## config.mk

```make
export PLATFORM = asap7
export DESIGN_NAME = atm_controller_param
export DESIGN_NICKNAME = d
export VERILOG_FILES = /design/src/rtl/atm_controller_param_pkg.sv /design/src/rtl/atm_controller_param_pin_entry.sv /design/src/rtl/atm_controller_param.sv
export SDC_FILE = /design/constraint.sdc
export NUM_CORES = 1
export LEC_CHECK = 0
export ABC_CLOCK_PERIOD_IN_PS = 870
export BUFFER_PORTS_ARGS = -buffer_cell BUFx2_ASAP7_75t_R
export CORE_ASPECT_RATIO = 0.9
export CORE_UTILIZATION = 55
export CORNER = BC
export DETAILED_ROUTE_END_ITERATION = 10
export PLACE_DENSITY = 0.73
export SLEW_MARGIN = 10
export SYNTH_ARGS = -nofsm -noshare
export SYNTH_HDL_FRONTEND = slang
export SYNTH_HIERARCHICAL = 1
export SYNTH_MINIMUM_KEEP_SIZE = 0
export SYNTH_SLANG_ARGS = --single-unit
```

## constraint.sdc

```tcl
# times in ps, capacitances in fF
create_clock -name clk -period 870 [get_ports clk]
set_input_delay 43.5 -clock clk [delete_from_list [all_inputs] [get_ports clk]]
set_output_delay 43.5 -clock clk [all_outputs]
set_load 2 [all_outputs]
```

## src/rtl/atm_controller_param_pkg.sv

```systemverilog
// Shared types for the parametrised ATM session controller.
// Session states and the bundle of one-cycle event pulses.
package atm_controller_param_pkg;

  typedef enum logic [1:0] {
    ST_IDLE,
    ST_PIN,
    ST_TRANS,
    ST_LOCK
  } atm_state_e;

  typedef struct packed {
    logic upd;
    logic dispense;
    logic pin_bad;
    logic tmo;
    logic no_funds;
    logic over_limit;
  } atm_pulse_t;

endpackage

```

## src/rtl/atm_controller_param_pin_entry.sv

```systemverilog
// PIN entry: keypad strobe edge detect, MS-first digit shift register,
// digit counter and compare against the stored PIN.
module atm_controller_param_pin_entry #(
  parameter int unsigned PIN_DIGITS = 4,
  parameter int unsigned DIGIT_W    = 4,
  parameter logic [PIN_DIGITS*DIGIT_W-1:0] PIN = 16'h4756
) (
  input  logic               clk,
  input  logic               rst_n,
  input  logic               en_i,
  input  logic               digito_stb_i,
  input  logic [DIGIT_W-1:0] digito_i,
  output logic               edge_o,
  output logic               pin_ok_o,
  output logic               pin_bad_o
);

  localparam int unsigned PW = PIN_DIGITS * DIGIT_W;
  localparam int unsigned CW = $clog2(PIN_DIGITS + 1);

  logic          stb_q;
  logic [PW-1:0] sr_q;
  logic [PW-1:0] full;
  logic [CW-1:0] cnt_q;
  logic [CW-1:0] cnt_d;
  logic          take;
  logic          last;

  assign edge_o    = digito_stb_i & ~stb_q;
  assign take      = en_i & edge_o;
  assign full      = (sr_q << DIGIT_W) | PW'(digito_i);
  assign last      = (cnt_q == CW'(PIN_DIGITS - 1));
  assign pin_ok_o  = take & last & (full == PIN);
  assign pin_bad_o = take & last & (full != PIN);

  // Partial entries are dropped as soon as the session leaves PIN entry
  always_comb begin
    cnt_d = cnt_q;
    if (!en_i) begin
      cnt_d = '0;
    end else if (take) begin
      cnt_d = last ? '0 : cnt_q + 1'b1;
    end
  end

  always_ff @(posedge clk or negedge rst_n) begin
    if (!rst_n) begin
      stb_q <= 1'b0;
      sr_q  <= '0;
      cnt_q <= '0;
    end else begin
      stb_q <= digito_stb_i;
      cnt_q <= cnt_d;
      if (take) begin
        sr_q <= full;
      end
    end
  end

endmodule

```

## src/rtl/atm_controller_param.sv

```systemverilog
// Parametrised ATM session controller: card, PIN with lockout,
// deposit/withdrawal with daily limit, inactivity timeout.
module atm_controller_param
  import atm_controller_param_pkg::*;
#(
  parameter int unsigned PIN_DIGITS = 4,
  parameter int unsigned DIGIT_W    = 4,
  parameter logic [PIN_DIGITS*DIGIT_W-1:0] PIN = 16'h4756,
  parameter int unsigned MONTO_W    = 32,
  parameter int unsigned BAL_W      = 64,
  parameter longint unsigned INIT_BALANCE = 5000,
  parameter int unsigned MAX_ATTEMPTS = 3,
  parameter longint unsigned DAILY_LIMIT = 20000,
  parameter int unsigned TIMEOUT_CYCLES = 64
) (
  input  logic               clk,
  input  logic               rst,
  input  logic               tarjeta_recibida,
  input  logic               digito_stb,
  input  logic [DIGIT_W-1:0] digito,
  input  logic               tipo_trans,
  input  logic               monto_stb,
  input  logic [MONTO_W-1:0] monto,
  input  logic               dia_nuevo,
  output logic               balance_actualizado,
  output logic               entregar_dinero,
  output logic               pin_incorrecto,
  output logic               advertencia,
  output logic               bloqueo,
  output logic               fondos_insuficientes,
  output logic               limite_excedido,
  output logic               timeout,
  output logic [BAL_W-1:0]   balance
);

  localparam int unsigned BW1 = BAL_W + 1;
  localparam int unsigned AW  = $clog2(MAX_ATTEMPTS + 1);
  localparam int unsigned TW  =
    (TIMEOUT_CYCLES > 0) ? $clog2(TIMEOUT_CYCLES + 1) : 1;
  localparam bit TO_EN = (TIMEOUT_CYCLES > 0);
  localparam logic [TW-1:0] TO_LAST =
    TW'((TIMEOUT_CYCLES > 0) ? TIMEOUT_CYCLES - 1 : 0);
  localparam logic [BAL_W-1:0] INIT_B = BAL_W'(INIT_BALANCE);
  localparam logic [BAL_W:0]   LIMIT  = BW1'(DAILY_LIMIT);
  localparam logic [AW-1:0]    ATT_LAST = AW'(MAX_ATTEMPTS - 1);
  localparam logic [AW-1:0]    ATT_WARN = AW'(MAX_ATTEMPTS - 2);

  atm_state_e       st_q;
  atm_pulse_t       pul_q;
  logic [AW-1:0]    att_q;
  logic [BAL_W-1:0] bal_q;
  logic [BAL_W-1:0] daily_q;
  logic [TW-1:0]    tmr_q;
  logic             mstb_q;
  logic             adv_q;
  logic             lock_q;

  logic             d_edge;
  logic             m_edge;
  logic             pin_ok;
  logic             pin_bad;
  logic             tmr_hit;
  logic [BAL_W-1:0] monto_x;
  logic [BAL_W-1:0] daily_eff;
  logic [BAL_W:0]   dep_sum;
  logic [BAL_W:0]   wd_sum;
  logic             no_funds;
  logic             over;

  atm_controller_param_pin_entry #(
    .PIN_DIGITS(PIN_DIGITS),
    .DIGIT_W   (DIGIT_W),
    .PIN       (PIN)
  ) u_pin (
    .clk         (clk),
    .rst_n       (rst),
    .en_i        (st_q == ST_PIN),
    .digito_stb_i(digito_stb),
    .digito_i    (digito),
    .edge_o      (d_edge),
    .pin_ok_o    (pin_ok),
    .pin_bad_o   (pin_bad)
  );

  assign m_edge    = monto_stb & ~mstb_q;
  assign tmr_hit   = TO_EN && (tmr_q == TO_LAST);
  assign monto_x   = BAL_W'(monto);
  assign daily_eff = dia_nuevo ? '0 : daily_q;
  assign dep_sum   = {1'b0, bal_q} + {1'b0, monto_x};
  // One extra bit so daily + monto can never wrap past the limit
  assign wd_sum    = {1'b0, daily_eff} + {1'b0, monto_x};
  assign no_funds  = monto_x > bal_q;
  assign over      = wd_sum > LIMIT;

  always_ff @(posedge clk or negedge rst) begin
    if (!rst) begin
      st_q    <= ST_IDLE;
      pul_q   <= '0;
      att_q   <= '0;
      bal_q   <= INIT_B;
      daily_q <= '0;
      tmr_q   <= '0;
      mstb_q  <= 1'b0;
      adv_q   <= 1'b0;
      lock_q  <= 1'b0;
    end else begin
      mstb_q  <= monto_stb;
      pul_q   <= '0;
      daily_q <= daily_eff;
      unique case (st_q)
        ST_IDLE: begin
          tmr_q <= '0;
          if (tarjeta_recibida) begin
            st_q <= ST_PIN;
          end
        end
        ST_PIN: begin
          if (pin_ok) begin
            att_q <= '0;
            adv_q <= 1'b0;
            tmr_q <= '0;
            st_q  <= ST_TRANS;
          end else if (pin_bad) begin
            pul_q.pin_bad <= 1'b1;
            tmr_q <= '0;
            att_q <= att_q + 1'b1;
            if (att_q == ATT_LAST) begin
              lock_q <= 1'b1;
              adv_q  <= 1'b0;
              st_q   <= ST_LOCK;
            end else if (att_q == ATT_WARN) begin
              adv_q <= 1'b1;
            end
          end else if (d_edge || m_edge) begin
            tmr_q <= '0;
          end else if (tmr_hit) begin
            pul_q.tmo <= 1'b1;
            tmr_q <= '0;
            st_q  <= ST_IDLE;
          end else if (TO_EN) begin
            tmr_q <= tmr_q + 1'b1;
          end
        end
        ST_TRANS: begin
          if (m_edge) begin
            tmr_q <= '0;
            st_q  <= ST_IDLE;
            if (!tipo_trans) begin
              bal_q <= dep_sum[BAL_W] ? '1 : dep_sum[BAL_W-1:0];
              pul_q.upd <= 1'b1;
            end else if (no_funds) begin
              pul_q.no_funds <= 1'b1;
            end else if (over) begin
              pul_q.over_limit <= 1'b1;
            end else begin
              bal_q   <= bal_q - monto_x;
              daily_q <= wd_sum[BAL_W-1:0];
              pul_q.dispense <= 1'b1;
              pul_q.upd      <= 1'b1;
            end
          end else if (d_edge) begin
            tmr_q <= '0;
          end else if (tmr_hit) begin
            pul_q.tmo <= 1'b1;
            tmr_q <= '0;
            st_q  <= ST_IDLE;
          end else if (TO_EN) begin
            tmr_q <= tmr_q + 1'b1;
          end
        end
        ST_LOCK: begin
          tmr_q <= '0;
        end
      endcase
    end
  end

  assign balance_actualizado  = pul_q.upd;
  assign entregar_dinero      = pul_q.dispense;
  assign pin_incorrecto       = pul_q.pin_bad;
  assign fondos_insuficientes = pul_q.no_funds;
  assign limite_excedido      = pul_q.over_limit;
  assign timeout              = pul_q.tmo;
  assign advertencia          = adv_q;
  assign bloqueo              = lock_q;
  assign balance              = bal_q;

endmodule

```

======== Word-level counts from Yosys, hierarchy flattened ========
Cells that the tools add are included.
operators by class
  bitwise gates (word level) .............. 10
  equality and inequality tests ........... 16
  reductions and logical operators ........ 11
  add/sub/neg operators ................... 6
  $lt $le $gt $ge ......................... 2
  mux-type cells .......................... 56
operators with widths
  kind                    number
  $mux W64                10
  $add A64 B32 Y65        2
  $gt A65 B15 Y1 const B  1
  $gt A32 B64 Y1          1
  $sub A64 B32 Y64        1
  $mux W7                 6
  $mux W2                 18
  $pmux W7 S3             1
  $eq A16 B15 Y1 const B  1
  $mux W1                 16
  $ne A16 B15 Y1 const B  1
  $or A16 B4 Y16          1
  $mux W3                 3
  $ne A2 B2 Y1 const B    4
  $ne A4 B4 Y1 const B    2
  $reduce_and A4 Y1       2
  $add A7 B1 Y7 const B   1
  $eq A7 B6 Y1 const B    1
  $and A1 B1 Y1           6
  $eq A2 B2 Y1 const B    3
  $pmux W2 S3             1
  $reduce_bool A3 Y1      2
  $reduce_and A5 Y1       1
  $eq A2 B1 Y1 const B    2
  12 further kinds        14
storage, ports and cells
  register bits ........................... 164

======== Depth between registers and ports, before layout ========
  depth after elaboration ................. 8
  gate-level depth with buffers ........... 25

======== By module ========
The synthesis kept the hierarchy.
modules (own cells, without submodules)
  module                          seq. area each (um2)  times used  cells an instance  area an instance (um2)
  atm_controller_param            56.104                1           2131               256.127
  atm_controller_param_pin_entry  6.065                 1           71                 11.227

======== Worst setup path before layout ========
Ideal clock, no wire load.
  path kind ............................... input-to-reg
  from .................................... input port dia_nuevo
  to ...................................... register bal_q[54] (netlist: balance[54])
  path buffers ............................ 9
  required time ........................... 855.3 ps
  library setup time ...................... 14.7 ps
  setup slack ............................. 188.1 ps
  arrival ................................. 667.2 ps
  stages .................................. 25
  cell sequence ........................... BUFx3 -> BUFx2 -> BUFx3 -> BUFx2 -> BUFx2 -> BUFx2 -> BUFx2 -> OR3x1 -> FAx1 -> MAJx2 -> AO221x1 -> AO211x2 -> AO221x1 -> AO211x2 -> AND2x2 -> AND5x1 -> XOR2x2 -> OR5x1 -> OR4x1 -> OR5x1 -> AO21x2 -> BUFx4f -> BUFx3 -> OAI21x1 -> OA21x2
between the ends
  cells in the longest elaborated chain, start to end .. 5
RTL lines
  element                             RTL line                     source
  start: declaration                  atm_controller_param.sv:24   input logic dia_nuevo,
  $mux W64                            atm_controller_param.sv:88   assign daily_eff = dia_nuevo ? '0 : daily_q;
  $add A64 B32 Y65                    atm_controller_param.sv:91   assign wd_sum = {1'b0, daily_eff} + {1'b0, monto_x};
  $gt A65 B15 Y1                      atm_controller_param.sv:93   assign over = wd_sum > LIMIT;
  $ne A2 B2 Y1 (no source line)       --
  $reduce_and A4 Y1 (no source line)  --
  end signal: assignment              atm_controller_param.sv:149  bal_q <= dep_sum[BAL_W] ? '1 : dep_sum[BAL_W-1:0];
  end signal: assignment              atm_controller_param.sv:156  bal_q <= bal_q - monto_x;
  end: declaration                    atm_controller_param.sv:51   logic [BAL_W-1:0] bal_q;
No other way between the ends.
A chain may end at the register's enable or synchronous reset.

======== Worst setup path in the final report ========
  from .................................... input port dia_nuevo
  to ...................................... register bal_q[62] (netlist: balance[62])
The elaborated chain is that of the path after synthesis.

==> results.yml <==
die:
  core_area_um2: 482
  die_w_um: 25.2
  io_pins: 115
  placement_rows: 77
  die_area_um2: 578
  start_util_pct: 55.5
  fp.dieH_um: 22.9
pwr:
  ir_worst_vdd_v: 0.00174
  p_seq_share_pct: 28.1
  p_per_area_mw_per_mm2: 2670
  intPower_w: 0.000498
  switching_power_w: 0.000269
  swShare_pct: 35.0
  p_comb_share_pct: 24.4
  p_leak_nw: 184
  clkPwrFrac_pct: 47.5
global_routing:
  grt_overflow_total: 0
  grt_use_total_pct: 13.7
  grt_start_max_net_pins: 109
  grt_pass1_vias: 18999
  grt_pass1_wl_um: 10300
detailed_routing:
  wirelength_um: 6700
  route.antenna.remaining_nets: 0
  drcViolationCount: 0
  wire_per_inst_um: 2.65
  viasPerCell: 8.77
  firstDrtPassIters: 4
  vias: 22183
  drt-initial-drc-count: 785
sta:
  setup_viol: 0
  worst_pin_slew_ps: 215
  hold_violations: 0
  maxSlewViolCount: 0
  relSlewSlack_pct: 32.8
  fin_setup_tns_ps: 0
  post-route-min-period_ps: 732
  max_freq_mhz: 1370
  clock_skew_ps: 16.8
  grt_setup_unrepaired: "false"
  fin_ws_ps: 138
  fin_crit_sh_pct: 84.2
place:
  dp_hpwl_um: 5000
  preCtsSetupSlack_ps: 119
  io_buffers: 114
  dp_cells: 2486
  place_area_um2: 276
  gp_congestion: 0.622
synth:
  synthArstFlopShare_pct: 100
  synth_fa_ha_area_share_pct: 2.98
  synth_cells: 2202
  synth_warnings: 33
  yosysTopAreaCellShare_pct: 23.3
  synth_comb_area_leader: "simple AND/OR/NAND/NOR gates"
  yosysTopAreaCell: "DFFASRHQNx1"
  synth_common_cells: "INVx1, DFFASRHQNx1, AO21x1, NAND2x1, BUFx2"
  netlist_area_um2: 267
  synth.distinct_cells: 48
  synth_area_leaders: "DFFASRHQNx1, XNOR2x2, AO21x1"
  synth_compound_area_share_pct: 26.7
  yosysMostFrequentCell: "INVx1"
  synth_simple_gate_area_share_pct: 28.3
  yosys_register_bits: 164
  synth-xor-area-share_pct: 10.7
  post_synth.cell_area_avg_um2: 0.121
  ys.flop_type: "DFFASRHQNx1"
  synth-seq-area-share_pct: 23.3
clock_network:
  worstSkewPairLatency_ps: 72
  cts_buffers: 17
  cts_sinks: 164
  cts_buffer_depth: 2
  cts_root_buf: "BUFx8"
  cts_tree: "built"
  htree_levels: 4
  postCtsSetupBuffers: 0
  clk_pin_slew_ps: 13
final_layout:
  finalInstanceArea_um2: 287
  instances_no_fill: 2530
  area_growth_pct: 7.37
  finalNetCount: 2411
  multi_input_area_um2: 184
  drive_gt1_share_pct: 34.8
  register_area_um2: 62.2
  insertedDiodeCount: 0
  nFillCells: 2601
worst_setup_path:
  arrival_ps: 778
  path_class: "input pin to register"
  crit_path_start_kind: "input pin"
  reg2reg_slack_ps: 148
  worstSetupEndpointType: "register"
  cp.required_ps: 916
  worstPathMaxFanout: 47
run_status:
  status: "completed"
job:
  cap_violations: 0
min_path:
  hold_class: "input pin to register"
power by group through the flow:
stage          clock, W  combinational [W]  sequential [W]
2_1_floorplan         0           0.000161        0.000218
3_3_place_gp          0           0.000182        0.000219
6_report       0.000365           0.000187        0.000215
4_1_cts        0.000367           0.000185        0.000216
5_1_grt        0.000379           0.000195        0.000216
3_5_place_dp          0           0.000184        0.000220
logic make-up after synthesis:
logic type / after synthesis
and+or+nand+nor: 813
AOI/OAI and AO/OA: 614
buffers and inverters: 372
xor gates and xnor gates: 179
DFF: 164
adders and majority gates: 58
other: 2
through the flow:
step | total power (W) | hold WS [ps] | utilization, %
final | 0.000767 | 3.58 | 59.6
after global routing | 0.000790 | 0.0517 | 59.6
after CTS | 0.000768 | 1.04 | 59.5
after detailed placement | 0.000404 | 39.3 | 57.4
after global placement | 0.000402 | 38.5 | 57.4
after floorplan | 0.000379 | 17.7 | -
timing repair:
| item | in CTS | in global routing |
|---|---|---|
| endpoints found under the hold margin | 16 | 2 |
| hold buffers | 9 | 2 |
| resized for setup | 0 | 0 |
layer usage:
metal | track usage [%] | wire length, µm
M2 | 35.5 | 2550
M3 | 25.5 | 3120
M4 | 4.00 | 909
M7 | 0 | 0
M6 | 0 | 1
M5 | 2.50 | 121
critical path: stages:
cell and delay (ps):
BUFx3 32, INVx1 28, BUFx6f 26, OA211x2 51, AO221x1 29, AND2x2 22
AO221x1 29, AO21x1 34, AND4x1 25, OA22x2 19, AO221x1 21, OR5x1 33
OR4x1 29, OR5x1 67, AO21x2 67, INVx1 98, AO33x2 49
sequential cells by signal (all words and copies together) (netlist names), 2 cells and up:
| name | count |
|---|---|
| daily_q | 64 |
| tmr_q | 7 |
| u_pin/sr_q | 12 |
| att_q | 2 |
| u_pin/cnt_q | 3 |
| balance | 64 |
| st_q | 2 |
layout by cell type, fill, tap and decap left out, drive strengths merged, types with 58 or more instances in the layout:
| cell | netlist | final |
|---|---|---|
| INV | 218 | 220 |
| OR2 | 97 | 97 |
| OA21 | 115 | 115 |
| AND3 | 82 | 82 |
| DFFASRHQN | 164 | 164 |
| BUF | 154 | 154 |
| XNOR2 | 128 | 128 |
| NAND2 | 137 | 137 |
| OR3 | 121 | 121 |
| OA211 | 58 | 58 |
| AND2 | 102 | 102 |
| AOI21 | 63 | 63 |
| TIEHI | 2 | 164 |
| NOR2 | 102 | 102 |
| AO21 | 160 | 160 |
| OR4 | 77 | 77 |
cell type report:
cell class | count | area share, %
well taps | 154 | 1.56
repair buffers | 134 | 3.62
clock inverters | 12 | 1.22
inverters | 218 | 3.33
clock buffers | 20 | 2.07
multi-input cells | 1664 | 64.0
flip-flops and latches | 164 | 21.7
tie cells | 164 | 2.50
path summary, 6_finish.rpt:
kind                               start             to  cells after the start
min                           digito_stb    u_pin/stb_q                      3
min in group asynchronous            rst    daily_q[37]                      3
max reg2reg                   balance[1]    balance[62]                     17
max                            dia_nuevo    balance[62]                     17
max in group asynchronous            rst     balance[9]                      4
min reg2reg                u_pin/sr_q[8]  u_pin/sr_q[8]                      1
Note: power is estimated with default switching activity, not from simulation.
